===== src/rtl/screen_pkg.sv =====
// Shared types and helpers for the screen frame scheduler.
package screen_pkg;

    localparam int unsigned BYTE_W  = 8;
    localparam int unsigned FRAME_W = BYTE_W + 2;

    localparam logic [BYTE_W-1:0] CMD_PREFIX_DEFAULT = 8'hFE;

    typedef enum logic [1:0] {
        IDLE,
        SEND,
        GAP
    } schedState;

    // Serial word as the screen transmitter expects it, LSB first on the wire.
    typedef struct packed {
        logic              stopBit;
        logic [BYTE_W-1:0] data;
        logic              startBit;
    } frameWord;

    function automatic frameWord buildFrame(input logic [BYTE_W-1:0] dataByte);
        frameWord f;
        f.stopBit  = 1'b1;
        f.data     = dataByte;
        f.startBit = 1'b0;
        return f;
    endfunction

endpackage


===== src/rtl/screen_sched_if.sv =====
// Requester and transmitter signals of the screen scheduler.
interface screen_sched_if;
    import screen_pkg::*;

    logic              cmd_valid;
    logic [BYTE_W-1:0] cmd_byte;
    logic              cmd_ready;
    logic              txt_valid;
    logic [BYTE_W-1:0] txt_byte;
    logic              txt_ready;
    frameWord          frame;
    logic              busy;

    modport master (
        output cmd_valid, cmd_byte, txt_valid, txt_byte,
        input  cmd_ready, txt_ready, frame, busy
    );

    modport slave (
        input  cmd_valid, cmd_byte, txt_valid, txt_byte,
        output cmd_ready, txt_ready, frame, busy
    );
endinterface


===== src/rtl/screen_rr_arb.sv =====
// Two-way round-robin arbiter between command and text requesters.
module screen_rr_arb (
    input  logic clk,
    input  logic reset,
    input  logic enable,
    input  logic cmdValid,
    input  logic txtValid,
    output logic cmdGrant_c,
    output logic txtGrant_c
);
    // Starts as "text granted last" so the command side wins the first tie.
    logic lastTxt;

    always_comb begin
        cmdGrant_c = enable && cmdValid && (!txtValid || lastTxt);
        txtGrant_c = enable && txtValid && !(cmdValid && lastTxt);
    end

    always_ff @(posedge clk) begin
        if (reset) begin
            lastTxt <= 1'b1;
        end else if (cmdGrant_c) begin
            lastTxt <= 1'b0;
        end else if (txtGrant_c) begin
            lastTxt <= 1'b1;
        end
    end
endmodule


===== src/rtl/screen_sched.sv =====
// Schedules command and text bytes into fixed-length frame slots for the screen transmitter.
module screen_sched
    import screen_pkg::*;
#(
    parameter int unsigned       HOLD_CYC   = 4,
    parameter int unsigned       FRAME_CYC  = 50,
    parameter logic [BYTE_W-1:0] CMD_PREFIX = CMD_PREFIX_DEFAULT
) (
    input  logic         clk,
    input  logic         reset,
    screen_sched_if.slave bus
);
    localparam int unsigned     CNT_W     = $clog2(FRAME_CYC);
    localparam logic [CNT_W-1:0] HOLD_LAST = CNT_W'(HOLD_CYC - 1);
    localparam logic [CNT_W-1:0] SLOT_LAST = CNT_W'(FRAME_CYC - 1);

    if (HOLD_CYC == 0 || FRAME_CYC <= HOLD_CYC) begin : gBadParams
        $error("screen_sched: need FRAME_CYC > HOLD_CYC > 0");
    end

    schedState         state, nextState;
    logic [CNT_W-1:0]  slotCnt, slotCntNext;
    frameWord          frameQ, frameNext;
    logic              busyQ;
    logic              pendCmd, pendCmdNext;
    logic [BYTE_W-1:0] cmdLatch, cmdLatchNext;
    logic              cmdGrant_c, txtGrant_c;

    screen_rr_arb uArb (
        .clk        (clk),
        .reset      (reset),
        .enable     ((state == IDLE) && !reset),
        .cmdValid   (bus.cmd_valid),
        .txtValid   (bus.txt_valid),
        .cmdGrant_c (cmdGrant_c),
        .txtGrant_c (txtGrant_c)
    );

    assign bus.cmd_ready = cmdGrant_c;
    assign bus.txt_ready = txtGrant_c;
    assign bus.frame     = frameQ;
    assign bus.busy      = busyQ;

    always_ff @(posedge clk) begin
        if (reset) begin
            state    <= IDLE;
            slotCnt  <= '0;
            frameQ   <= '0;
            busyQ    <= 1'b0;
            pendCmd  <= 1'b0;
            cmdLatch <= '0;
        end else begin
            state    <= nextState;
            slotCnt  <= slotCntNext;
            frameQ   <= frameNext;
            busyQ    <= (nextState != IDLE);
            pendCmd  <= pendCmdNext;
            cmdLatch <= cmdLatchNext;
        end
    end

    // Slot counter runs 0..FRAME_CYC-1 across SEND then GAP; the frame is built on entry to SEND.
    always_comb begin
        nextState    = state;
        slotCntNext  = slotCnt;
        frameNext    = frameQ;
        pendCmdNext  = pendCmd;
        cmdLatchNext = cmdLatch;
        unique case (state)
            IDLE: begin
                slotCntNext = '0;
                frameNext   = '0;
                if (cmdGrant_c) begin
                    nextState    = SEND;
                    frameNext    = buildFrame(CMD_PREFIX);
                    pendCmdNext  = 1'b1;
                    cmdLatchNext = bus.cmd_byte;
                end else if (txtGrant_c) begin
                    nextState = SEND;
                    frameNext = buildFrame(bus.txt_byte);
                end
            end
            SEND: begin
                slotCntNext = slotCnt + CNT_W'(1);
                if (slotCnt == HOLD_LAST) begin
                    nextState = GAP;
                    frameNext = '0;
                end
            end
            GAP: begin
                if (slotCnt == SLOT_LAST) begin
                    slotCntNext = '0;
                    if (pendCmd) begin
                        nextState   = SEND;
                        frameNext   = buildFrame(cmdLatch);
                        pendCmdNext = 1'b0;
                    end else begin
                        nextState = IDLE;
                    end
                end else begin
                    slotCntNext = slotCnt + CNT_W'(1);
                end
            end
            default: begin
                nextState = IDLE;
                frameNext = '0;
            end
        endcase
    end
endmodule


===== src/flat_wrapper.sv =====
// flat-port wrapper written by rule: the top's interface ports become plain ports
module screen_sched_flat import screen_pkg::*;
#(
    parameter int unsigned       HOLD_CYC   = 4,
    parameter int unsigned       FRAME_CYC  = 50,
    parameter logic [BYTE_W-1:0] CMD_PREFIX = CMD_PREFIX_DEFAULT
)
  (clk, reset, bus_cmd_valid, bus_cmd_byte, bus_txt_valid, bus_txt_byte, bus_cmd_ready, bus_txt_ready, bus_frame, bus_busy);
  screen_sched_if bus_i ();
  input  logic clk;
  input  logic reset;
  input wire logic [$bits(bus_i.cmd_valid)-1:0] bus_cmd_valid;
  input wire logic [$bits(bus_i.cmd_byte)-1:0] bus_cmd_byte;
  input wire logic [$bits(bus_i.txt_valid)-1:0] bus_txt_valid;
  input wire logic [$bits(bus_i.txt_byte)-1:0] bus_txt_byte;
  output wire logic [$bits(bus_i.cmd_ready)-1:0] bus_cmd_ready;
  output wire logic [$bits(bus_i.txt_ready)-1:0] bus_txt_ready;
  output wire logic [$bits(bus_i.frame)-1:0] bus_frame;
  output wire logic [$bits(bus_i.busy)-1:0] bus_busy;
  assign bus_i.cmd_valid = bus_cmd_valid;
  assign bus_i.cmd_byte = bus_cmd_byte;
  assign bus_i.txt_valid = bus_txt_valid;
  assign bus_i.txt_byte = bus_txt_byte;
  assign bus_cmd_ready = bus_i.cmd_ready;
  assign bus_txt_ready = bus_i.txt_ready;
  assign bus_frame = bus_i.frame;
  assign bus_busy = bus_i.busy;
  screen_sched #(.HOLD_CYC(HOLD_CYC), .FRAME_CYC(FRAME_CYC), .CMD_PREFIX(CMD_PREFIX)) u_core (.clk(clk), .reset(reset), .bus(bus_i));
endmodule

===== config.mk =====
export PLATFORM = asap7
export DESIGN_NAME = screen_sched_flat
export DESIGN_NICKNAME = d
export VERILOG_FILES = /design/src/rtl/screen_pkg.sv /design/src/rtl/screen_sched_if.sv /design/src/rtl/screen_rr_arb.sv /design/src/rtl/screen_sched.sv /design/src/flat_wrapper.sv
export SDC_FILE = /design/constraint.sdc
export NUM_CORES = 1
export LEC_CHECK = 0
export ABC_AREA = 1
export ABC_CLOCK_PERIOD_IN_PS = 1050
export BUFFER_PORTS_ARGS = -buffer_cell BUFx3_ASAP7_75t_R
export CORE_ASPECT_RATIO = 0.8
export CORE_UTILIZATION = 63
export CORNER = WC
export CTS_BUF_LIST = BUFx2_ASAP7_75t_R BUFx4_ASAP7_75t_R BUFx8_ASAP7_75t_R
export CTS_CLUSTER_SIZE = 28
export DETAILED_ROUTE_END_ITERATION = 10
export PLACE_DENSITY = 0.9
export SLEW_MARGIN = 10
export SYNTH_ARGS = -nofsm -noshare
export SYNTH_HDL_FRONTEND = slang
export SYNTH_HIERARCHICAL = 1
export SYNTH_MINIMUM_KEEP_SIZE = 0
export SYNTH_SLANG_ARGS = --single-unit

===== constraint.sdc =====
# times in ps, capacitances in fF
create_clock -name clk -period 1050 [get_ports clk]
set_input_delay 0 -clock clk [delete_from_list [all_inputs] [get_ports clk]]
set_output_delay 0 -clock clk [all_outputs]
set_load 2 [all_outputs]

==> impl_metrics.toml, run 1 <==
[cts]
htree_levels = 1
clockBufferDepth = 2
cts_tree = "built"
path_clk_slew_ps = 67
clk_latency_ps = 75
cts_setup_buffers = 0
cts_root_buf = "BUFx2"
cts-buffers-inserted = 3
cts_sinks = 28
post_cts_resized = 0

[final_layout]
fillCellCount = 192
area_growth_pct = 17.7
post-route-util_pct = 76.6
final_area_um2 = 31.2
final_nets = 286
seq_area_um2 = 8.16
n_antenna_cell = 0
final_common_cell = "NAND2x1"
drive_gt1_share_pct = 34.8
most-common-layout-cells = "NAND2x1 (44), BUFx2 (36), BUFx3 (31)"
multiInputGateArea_um2 = 14.9

[floorplanning]
die_y_um = 7.80
initial_core_util_pct = 65.1
ioPinCount = 33
die_x_um = 9.25
rows = 21
dieArea_um2 = 72.2
core_um2 = 40.7

[timing]
max_freq_mhz = 1790
setup_viol_count_final = 0
finalHoldViolCount = 0
rsz0062_at_grt = "false"
worstMarginPinSlew_ps = 250
period_needed_ps = 558
setup_tns_ps = 0
drv_slew = 0
fin_crit_sh_pct = 53.1
relSlewSlack_pct = 22.0
finClkSkew_ps = 7.08

[min_path]
hold_class = "in2reg"

[global_route]
grt_use_total_pct = 8.37
grt_pass1_vias = 1787
overflow = 0
grt_pass1_wl_um = 772
grt_max_degree = 17

[synth]
synthTopCellsByArea = "DFFHQNx1 (31%), NAND2x1 (15%), OAI21x1 (7.0%)"
yosysTopAreaCell = "DFFHQNx1"
ys_ff_latch = 28
syn_area_um2 = 26.5
synth.distinct_cells = 28
ys_seq_area_share_pct = 30.8
postSynthAreaPerCell_um2 = 0.123
syn_nets = 235
synth_top_area_share_pct = 30.8
syn_inst = 215
yosysWarnings = 34

[placed_design]
finalWeightedCongestion = 0.483
numPortBuffers = 31
place_area_um2 = 28.6
place_hpwl_um = 323

[setup_path]
critPathArrivalTime_ps = 613
crit_required_ps = 1105
cp-start-kind = "flip-flop"
cp_max_fo = 12
cp-end-kind = "flip-flop"
critPathKind = "reg2reg"

[power]
seq_power_share_pct = 53.1
clock_power_share_pct = 16.9
p_int_uw = 37.0
power.leakage_nw = 367
power_uw = 54.1
comb_power_share_pct = 29.9
power_density_mw_per_mm2 = 1730
ir_worst_vdd_v = 0.000670
netSwitchingFraction_pct = 30.9
p_switching_uw = 16.7

[routing]
drtIter0Drc = 18
wire_per_inst_um = 1.47
ant_nets = 0
via_per_inst = 5.90
drtPass1Iterations = 4
vias = 1804
routed_wl_um = 449
drc = 0

[status]
status = "completed"

[job]
maxCapViolations = 0
==> layer usage <==
layer | global-route usage, % | routed length, µm | vias up | share of wire, %
M4 | 3.62 | 45 | 17 | 10
M3 | 17.0 | 210 | 89 | 47
M7 | 0 | 0 | - | 0
M1 | - | - | 773 | -
M2 | 17.8 | 179 | 925 | 40
M6 | 0 | 0 | 0 | 0
M5 | 2.53 | 14 | 0 | 3.1
==> worst paths after layout <==
| check | slack [ps] | endpoint | cells after the start | start |
|---|---|---|---|---|
| setup reg to reg | 492 | u_core/bus.busy | 10 | u_core/state[1] |
| setup / recovery | 492 | u_core/bus.busy | 10 | u_core/state[1] |
| hold / removal | 4 | u_core/slotCnt[5] | 5 | reset |
| hold reg to reg | 77 | u_core/bus.frame[9] | 1 | u_core/bus.frame[9] |
==> metrics by stage <==
| stage | worst slack [ps] | hold slack, ps | instances |
|---|---|---|---|
| finish | 492 | 3.79 | 306 |
| CTS | 493 | 0.604 | 306 |
| global route | 468 | 2.14 | 306 |
| detailed placement | 503 | 48.2 | 270 |
| floorplan | 551 | 3.54 | 215 |
| global placement | 511 | 47.7 | 270 |
==> layout make-up <==
cell class              count  area share (%)
multi-input cells         137            47.7
flip-flops and latches     28            26.2
repair buffers             64            16.4
inverters                  31            4.91
well taps                  42            3.93
clock buffers               3           0.701
tie cells                   1           0.140
==> Yosys cell counts <==
master	number
OAI22x1	1
OR3x1	2
BUFx6f	5
AOI21x1	11
AO21x1	3
NAND2x1	44
BUFx3	1
NAND3x1	11
BUFx2	11
INVx8	1
AND4x1	2
INVx2	3
TIELOx1	1
AND3x1	2
OAI21x1	16
XNOR2x2	1
NOR2x1	17
NAND2x2	2
INVx1	26
XOR2x2	1
NOR2x2	1
OA211x2	10
INVx3	1
BUFx12f	1
OA21x2	2
DFFHQNx1	28
NOR3x1	8
AND2x2	3
==> logic make-up after synthesis <==
group           Yosys count  synth area share (%)
compound gates           43                  18.6
xor+xnor                  2                  1.21
buf+inv                  49                  12.9
flops                    28                  30.8
other cells               1                 0.165
simple gates             92                  36.4
==> critical path, stage by stage (launching register included) <==
cell	delay, ps
DFFHQNx1	186
NAND2x2	47
NOR2x1	39
AND2x2	43
AND2x2	34
NAND3x1	23
INVx2	50
NOR2x1	37
NAND2x1	32
OAI21x1	21
NAND2x1	24
==> what timing repair did <==
action                                  4_1_cts  5_1_grt
endpoints found under the hold margin        19        0
endpoints found under the setup margin        0        0
hold buffers                                 33        0
==> state kept, by name, summed over array words and instances, names as in the netlist <==
register,count
u_core/bus.busy,1
u_core/cmdLatch,8
u_core/pendCmd,1
u_core/bus.frame,9
u_core/state,2
u_core/slotCnt,6
u_core/uArb/lastTxt,1
==> power by group through the flow <==
stage / logic (mW) / registers [mW] / clock network (mW)
6_report: 0.0162 / 0.0288 / 0.00916
5_1_grt: 0.0170 / 0.0289 / 0.00976
4_1_cts: 0.0161 / 0.0288 / 0.00927
3_5_place_dp: 0.0143 / 0.0298 / 0
3_3_place_gp: 0.0141 / 0.0297 / 0
2_1_floorplan: 0.0129 / 0.0293 / 0
(Power assumes the default switching activity.)
==> run 2: changes to the inputs <==
- ABC_AREA: 1 -> 0
- ABC_CLOCK_PERIOD_IN_PS: 1050 -> 460
- CORE_UTILIZATION: 63 -> 52
- PLACE_DENSITY: 0.9 -> 0.8
- clock period: 1050 -> 460 ps (I/O delays scaled with it)
==> impl_metrics.toml, run 2 <==
[status]
status = "completed"

[cts]
cts-buffers-inserted = 3
cts_tree = "built"
clockBufferDepth = 2
cts_sinks = 28
htree_levels = 1
cts_setup_buffers = 0
clk_latency_ps = 78
cts_root_buf = "BUFx2"
path_clk_slew_ps = 75

[timing]
max_freq_mhz = 2280
hold-worst-slack_ps = 5.08
rsz0062_at_grt = "false"
finalHoldViolCount = 0
worstMarginPinSlew_ps = 148
setup_viol_count_final = 0
relSlewSlack_pct = 53.8
drv_slew = 0
finClkSkew_ps = 9.18
setup_tns_ps = 0
fin_crit_sh_pct = 95.3
period_needed_ps = 439

[final_layout]
most-common-layout-cells = "BUFx2 (37), BUFx3 (31), DFFHQNx1 (28)"
drive_gt1_share_pct = 48.2
area_growth_pct = 17.7
final_nets = 249
n_antenna_cell = 0
largest_register_ff_count = 9
fillCellCount = 197
post-route-util_pct = 64.4
final_common_cell = "BUFx2"

[routing]
drc = 0
via_per_inst = 5.97
wire_per_inst_um = 1.46
vias = 1612
ant_nets = 0
drtIter0Drc = 17
drtPass1Iterations = 4
routed_wl_um = 393

[power]
ir_worst_vdd_v = 0.00171
power_density_mw_per_mm2 = 4420
power.leakage_nw = 341
power_uw = 118

[setup_path]
rr_startpoint = "u_core/state[1]"
cpPeakStageDelay_ps = 99
critPathArrivalTime_ps = 496
cp_max_fo = 14
path_cells = "BUFx2 -> INVx3 -> AND2x2 -> AO21x1 -> AND2x2 -> OA21x2"
cp-start-kind = "flip-flop"
worstReg2RegEnd = "u_core/bus.frame[1]"
cp-startpoint = "u_core/state[1]"
crit_required_ps = 518
critPathKind = "reg2reg"
cp_slowest_cell = "DFFHQNx1"
cpMostUsedCell = "AND2x2"
cp-end-kind = "flip-flop"
reg2reg_depth = 6
r2r_slack_ps = 21

[synth]
syn_nets = 206
synth_top_flop_cell = "DFFHQNx1"
ys_seq_area_share_pct = 35.9
syn_inst = 186
syn_area_um2 = 22.8
synthTopCellsByArea = "DFFHQNx1 (36%), NAND2x1 (8.5%), OA211x2 (8.2%)"
yosysWarnings = 34
synth_top_area_share_pct = 35.9
ys_async_sr_fraction_pct = 0
synth_commonest_cells = "DFFHQNx1 (28), INVx1 (28), NAND2x1 (22), OA211x2 (16)"
ys_ff_latch = 28
postSynthAreaPerCell_um2 = 0.122
yosysTopAreaCell = "DFFHQNx1"
synth.distinct_cells = 34

[floorplanning]
initial_core_util_pct = 54.7
die_x_um = 9.40
rows = 21
die_y_um = 7.92
ioPinCount = 33
core_um2 = 41.6
dieArea_um2 = 74.4

[min_path]
hold_start = "bus_txt_valid"
whs_endpoint = "u_core/uArb/lastTxt"
hold_class = "in2reg"
hold_depth = 4

[global_route]
grt_max_degree = 19
grt_use_total_pct = 7.12
grt_pass1_wl_um = 686
grt_pass1_vias = 1599
overflow = 0

[placed_design]
place_hpwl_um = 284
finalWeightedCongestion = 0.516
numPortBuffers = 31

[job]
maxCapViolations = 0
run 2: cell types whose count changed after synthesis, moves of 5 or more:
cell     delta
BUFx6f      +5
AOI21x1     -7
OAI21x1    -15
NOR2x1     -12
NAND3x1    -10
NAND2x1    -22
OR3x1       +5
OA211x2     +6
AO32x1      +7
AND3x1      +8
NOR3x1      -8
run 2: logic make-up (layout without fill, tap and decap cells):
family / after synthesis / in the layout / share of synthesized area, %
AOI/OAI and AO/OA: 40 / 40 / 20.6
DFF: 28 / 28 / 35.9
and+or+nand+nor: 57 / 57 / 22.5
adders and majority gates: 1 / 1 / 0.576
xor gates and xnor gates: 2 / 2 / 1.41
buffers and inverters: 57 / 99 / 18.9
other: 1 / 1 / 0.192
run 2: layer usage:
metal	track usage (%)	wire, µm
M7	0	0
M6	0	0
M5	1.94	14
M4	3.26	53
M3	13.8	178
M2	15.8	146
run 2: worst max path at each step:
| stage | endpoint |
|---|---|
| after floorplan | u_core/cmdLatch[6] |
| after CTS | u_core/cmdLatch[4] |
| final | u_core/bus.frame[1] |
| after global placement | u_core/cmdLatch[1] |
| after detailed placement | u_core/cmdLatch[4] |
| after global routing | u_core/bus.frame[1] |
run 2: per-stage QoR:
stage	cells	area (µm²)	worst slack, ps
2_1_floorplan	186	23.2	2.46
3_3_place_gp	235	24.2	35.9
3_5_place_dp	235	24.2	25.0
4_1_cts	270	26.8	17.6
5_1_grt	270	26.8	1.50
6_report	270	26.8	21.5
run 2: final cells by class:
class / instances / area, µm² / area share (%)
Sequential cell: 28 / 8.16 / 30.5
Tie cell: 1 / 0.0437 / 0.163
Tap cell: 42 / 1.22 / 4.57
Multi-Input combinational cell: 100 / 10.5 / 39.2
Timing Repair Buffer: 65 / 5.19 / 19.4
Clock inverter: 1 / 0.0729 / 0.272
Clock buffer: 3 / 0.219 / 0.816
Inverter: 30 / 1.37 / 5.11
run 2: power by group:
part	switching [mW]	internal (mW)
clock	0.0169	0.00613
combinational	0.0129	0.0166
sequential	0.00309	0.0624
total	0.0330	0.0851
run 2: worst max-delay path: cells and delay by family, from the launching register on:
family,cells,cell delay [ps]
AOI/OAI and AO/OA,2,117
buffers and inverters,2,97
DFF,1,99
and+or+nand+nor,2,102
run 2: what timing repair did:
item	4_1_cts	5_1_grt
gates resized for setup	0	1
setup endpoints to repair	0	5
hold endpoints to repair	26	0
hold buffers	31	0
==> run 3: changes to the inputs <==
- CORE_ASPECT_RATIO: 0.8 -> 0.75
==> impl_metrics.toml, run 3 (synthesis results as in run 2) <==
[status]
status = "completed"

[cts]
cts_root_buf = "BUFx2"
cts-buffers-inserted = 3
clockBufferDepth = 2
cts_sinks = 28
cts_setup_buffers = 0
path_clk_slew_ps = 69
htree_levels = 1
clk_latency_ps = 75
cts_tree = "built"

[global_route]
grt_use_total_pct = 6.92
grt_pass1_vias = 1606
overflow = 0
grt_max_degree = 19
grt_pass1_wl_um = 665

[timing]
setup_ws_ps = 17.0
finClkSkew_ps = 7.02
rsz0062_at_grt = "false"
period_needed_ps = 443
max_freq_mhz = 2260
fin_crit_sh_pct = 96.3
finalHoldViolCount = 0
drv_slew = 0
worstMarginPinSlew_ps = 152
setup_tns_ps = 0
setup_viol_count_final = 0
relSlewSlack_pct = 52.6

[placed_design]
place_hpwl_um = 297
numPortBuffers = 31
finalWeightedCongestion = 0.524
dp.cells = 233
place_ws_ps = 21.4

[power]
netSwitchingFraction_pct = 26.2
comb_power_share_pct = 24.5
ir_worst_vdd_v = 0.00164
power.leakage_nw = 343
p_int_uw = 90.0
power_density_mw_per_mm2 = 4560
p_switching_uw = 32.1
clock_power_share_pct = 22.0
seq_power_share_pct = 53.5

[floorplanning]
rows = 20
ioPinCount = 33
die_x_um = 9.64
die_y_um = 7.73
initial_core_util_pct = 55.4
dieArea_um2 = 74.5
core_um2 = 41.1

[final_layout]
drive_gt1_share_pct = 48.2
fillCellCount = 205
area_growth_pct = 17.9
most-common-layout-cells = "BUFx2 (37), BUFx3 (31), DFFHQNx1 (28)"
largest_register_ff_count = 9
final_nets = 249
final_cell_count_no_fill = 268
n_antenna_cell = 0
post-route-util_pct = 65.3
final_common_cell = "BUFx2"

[routing]
wl_m3_um = 181
drtPass1Iterations = 3
drtIter0Drc = 12
via_per_inst = 6.25
wire_per_inst_um = 1.48
vias = 1674
m4WireLength_um = 46
drc = 0
routed_wl_um = 397
wl_m2_um = 151
ant_nets = 0

[setup_path]
cpMostUsedCell = "AND2x2"
critPathArrivalTime_ps = 500
cp-start-kind = "flip-flop"
cp_num_buf_inv = 2
cp_slowest_cell = "DFFHQNx1"
cpPeakStageDelay_ps = 98
reg2reg_depth = 6
r2r_slack_ps = 17
cp_max_fo = 14
cp-end-kind = "flip-flop"
rr_startpoint = "u_core/state[1]"
worstReg2RegEnd = "u_core/bus.frame[1]"
critPathKind = "reg2reg"
crit_required_ps = 517
crit_family = "compound AO/OA/AOI/OAI gates"
path_cells = "BUFx2 -> INVx3 -> AND2x2 -> AO21x1 -> AND2x2 -> OA21x2"

[min_path]
hold_start = "bus_txt_valid"
whs_endpoint = "u_core/uArb/lastTxt"
hold_class = "in2reg"
hold_depth = 4

[job]
maxCapViolations = 0
[run 3: cell types whose count changed in the layout (fill, tap and decap cells not counted), sizes merged]
cell and delta:
BUF +1, INV -1
[run 3: power by group through the flow]
stage,clock network [mW],registers [mW],logic (mW)
final,0.0269,0.0655,0.0300
after global placement,0,0.0677,0.0259
after global routing,0.0289,0.0658,0.0314
after CTS,0.0272,0.0655,0.0300
after detailed placement,0,0.0679,0.0264
after floorplan,0,0.0671,0.0262
[run 3: worst reg2reg max path, delay by kind of cell (launching register included)]
| kind | cells | stage delay [ps] |
|---|---|---|
| compound gates | 2 | 120 |
| buf+inv | 2 | 99 |
| flops | 1 | 98 |
| simple gates | 2 | 107 |
[run 3: layer usage]
layer / GRT usage [%] / part of all wire [%] / up-vias
M5: 2.18 / 4.5 / 0
M3: 13.3 / 46 / 101
M6: 0 / 0 / 0
M1: - / - / 685
M4: 3.23 / 12 / 18
M7: 0 / 0 / -
M2: 15.3 / 38 / 870
[run 3: how the worst max path moves through the flow]
stage / slack [ps] / end / depth (start not counted) / from
floorplan: 2 / u_core/cmdLatch[6] / 11 / u_core/state[0]
global placement: 36 / u_core/cmdLatch[2] / 5 / u_core/state[0]
detailed placement: 21 / u_core/cmdLatch[6] / 5 / u_core/state[0]
CTS: 16 / u_core/cmdLatch[6] / 5 / u_core/state[0]
global route: 3 / u_core/bus.frame[1] / 6 / u_core/state[1]
finish: 17 / u_core/bus.frame[1] / 6 / u_core/state[1]
[run 3: repair_timing]
action / CTS / global route
hold buffers: 31 / 0
setup endpoints to repair: 0 / 5
endpoints found under the hold margin: 26 / 0
gates resized for setup: 0 / 1
[run 3: through the flow]
stage                     instance area, µm²  hold WS [ps]  total power [mW]
after floorplan                         23.2          23.3            0.0933
after global placement                  24.2          29.9            0.0937
after detailed placement                24.2          31.2            0.0942
after CTS                               26.8          6.59             0.123
after global routing                    26.8          2.56             0.126
final                                   26.8          9.19             0.122
[run 3: area by class of cell]
type / count / area, µm² / share of cell area [%]
Clock buffer: 4 / 0.394 / 1.47
Inverter: 30 / 1.37 / 5.11
Multi-Input combinational cell: 100 / 10.5 / 39.2
Sequential cell: 28 / 8.16 / 30.4
Tap cell: 40 / 1.17 / 4.35
Tie cell: 1 / 0.0437 / 0.163
Timing Repair Buffer: 65 / 5.19 / 19.3
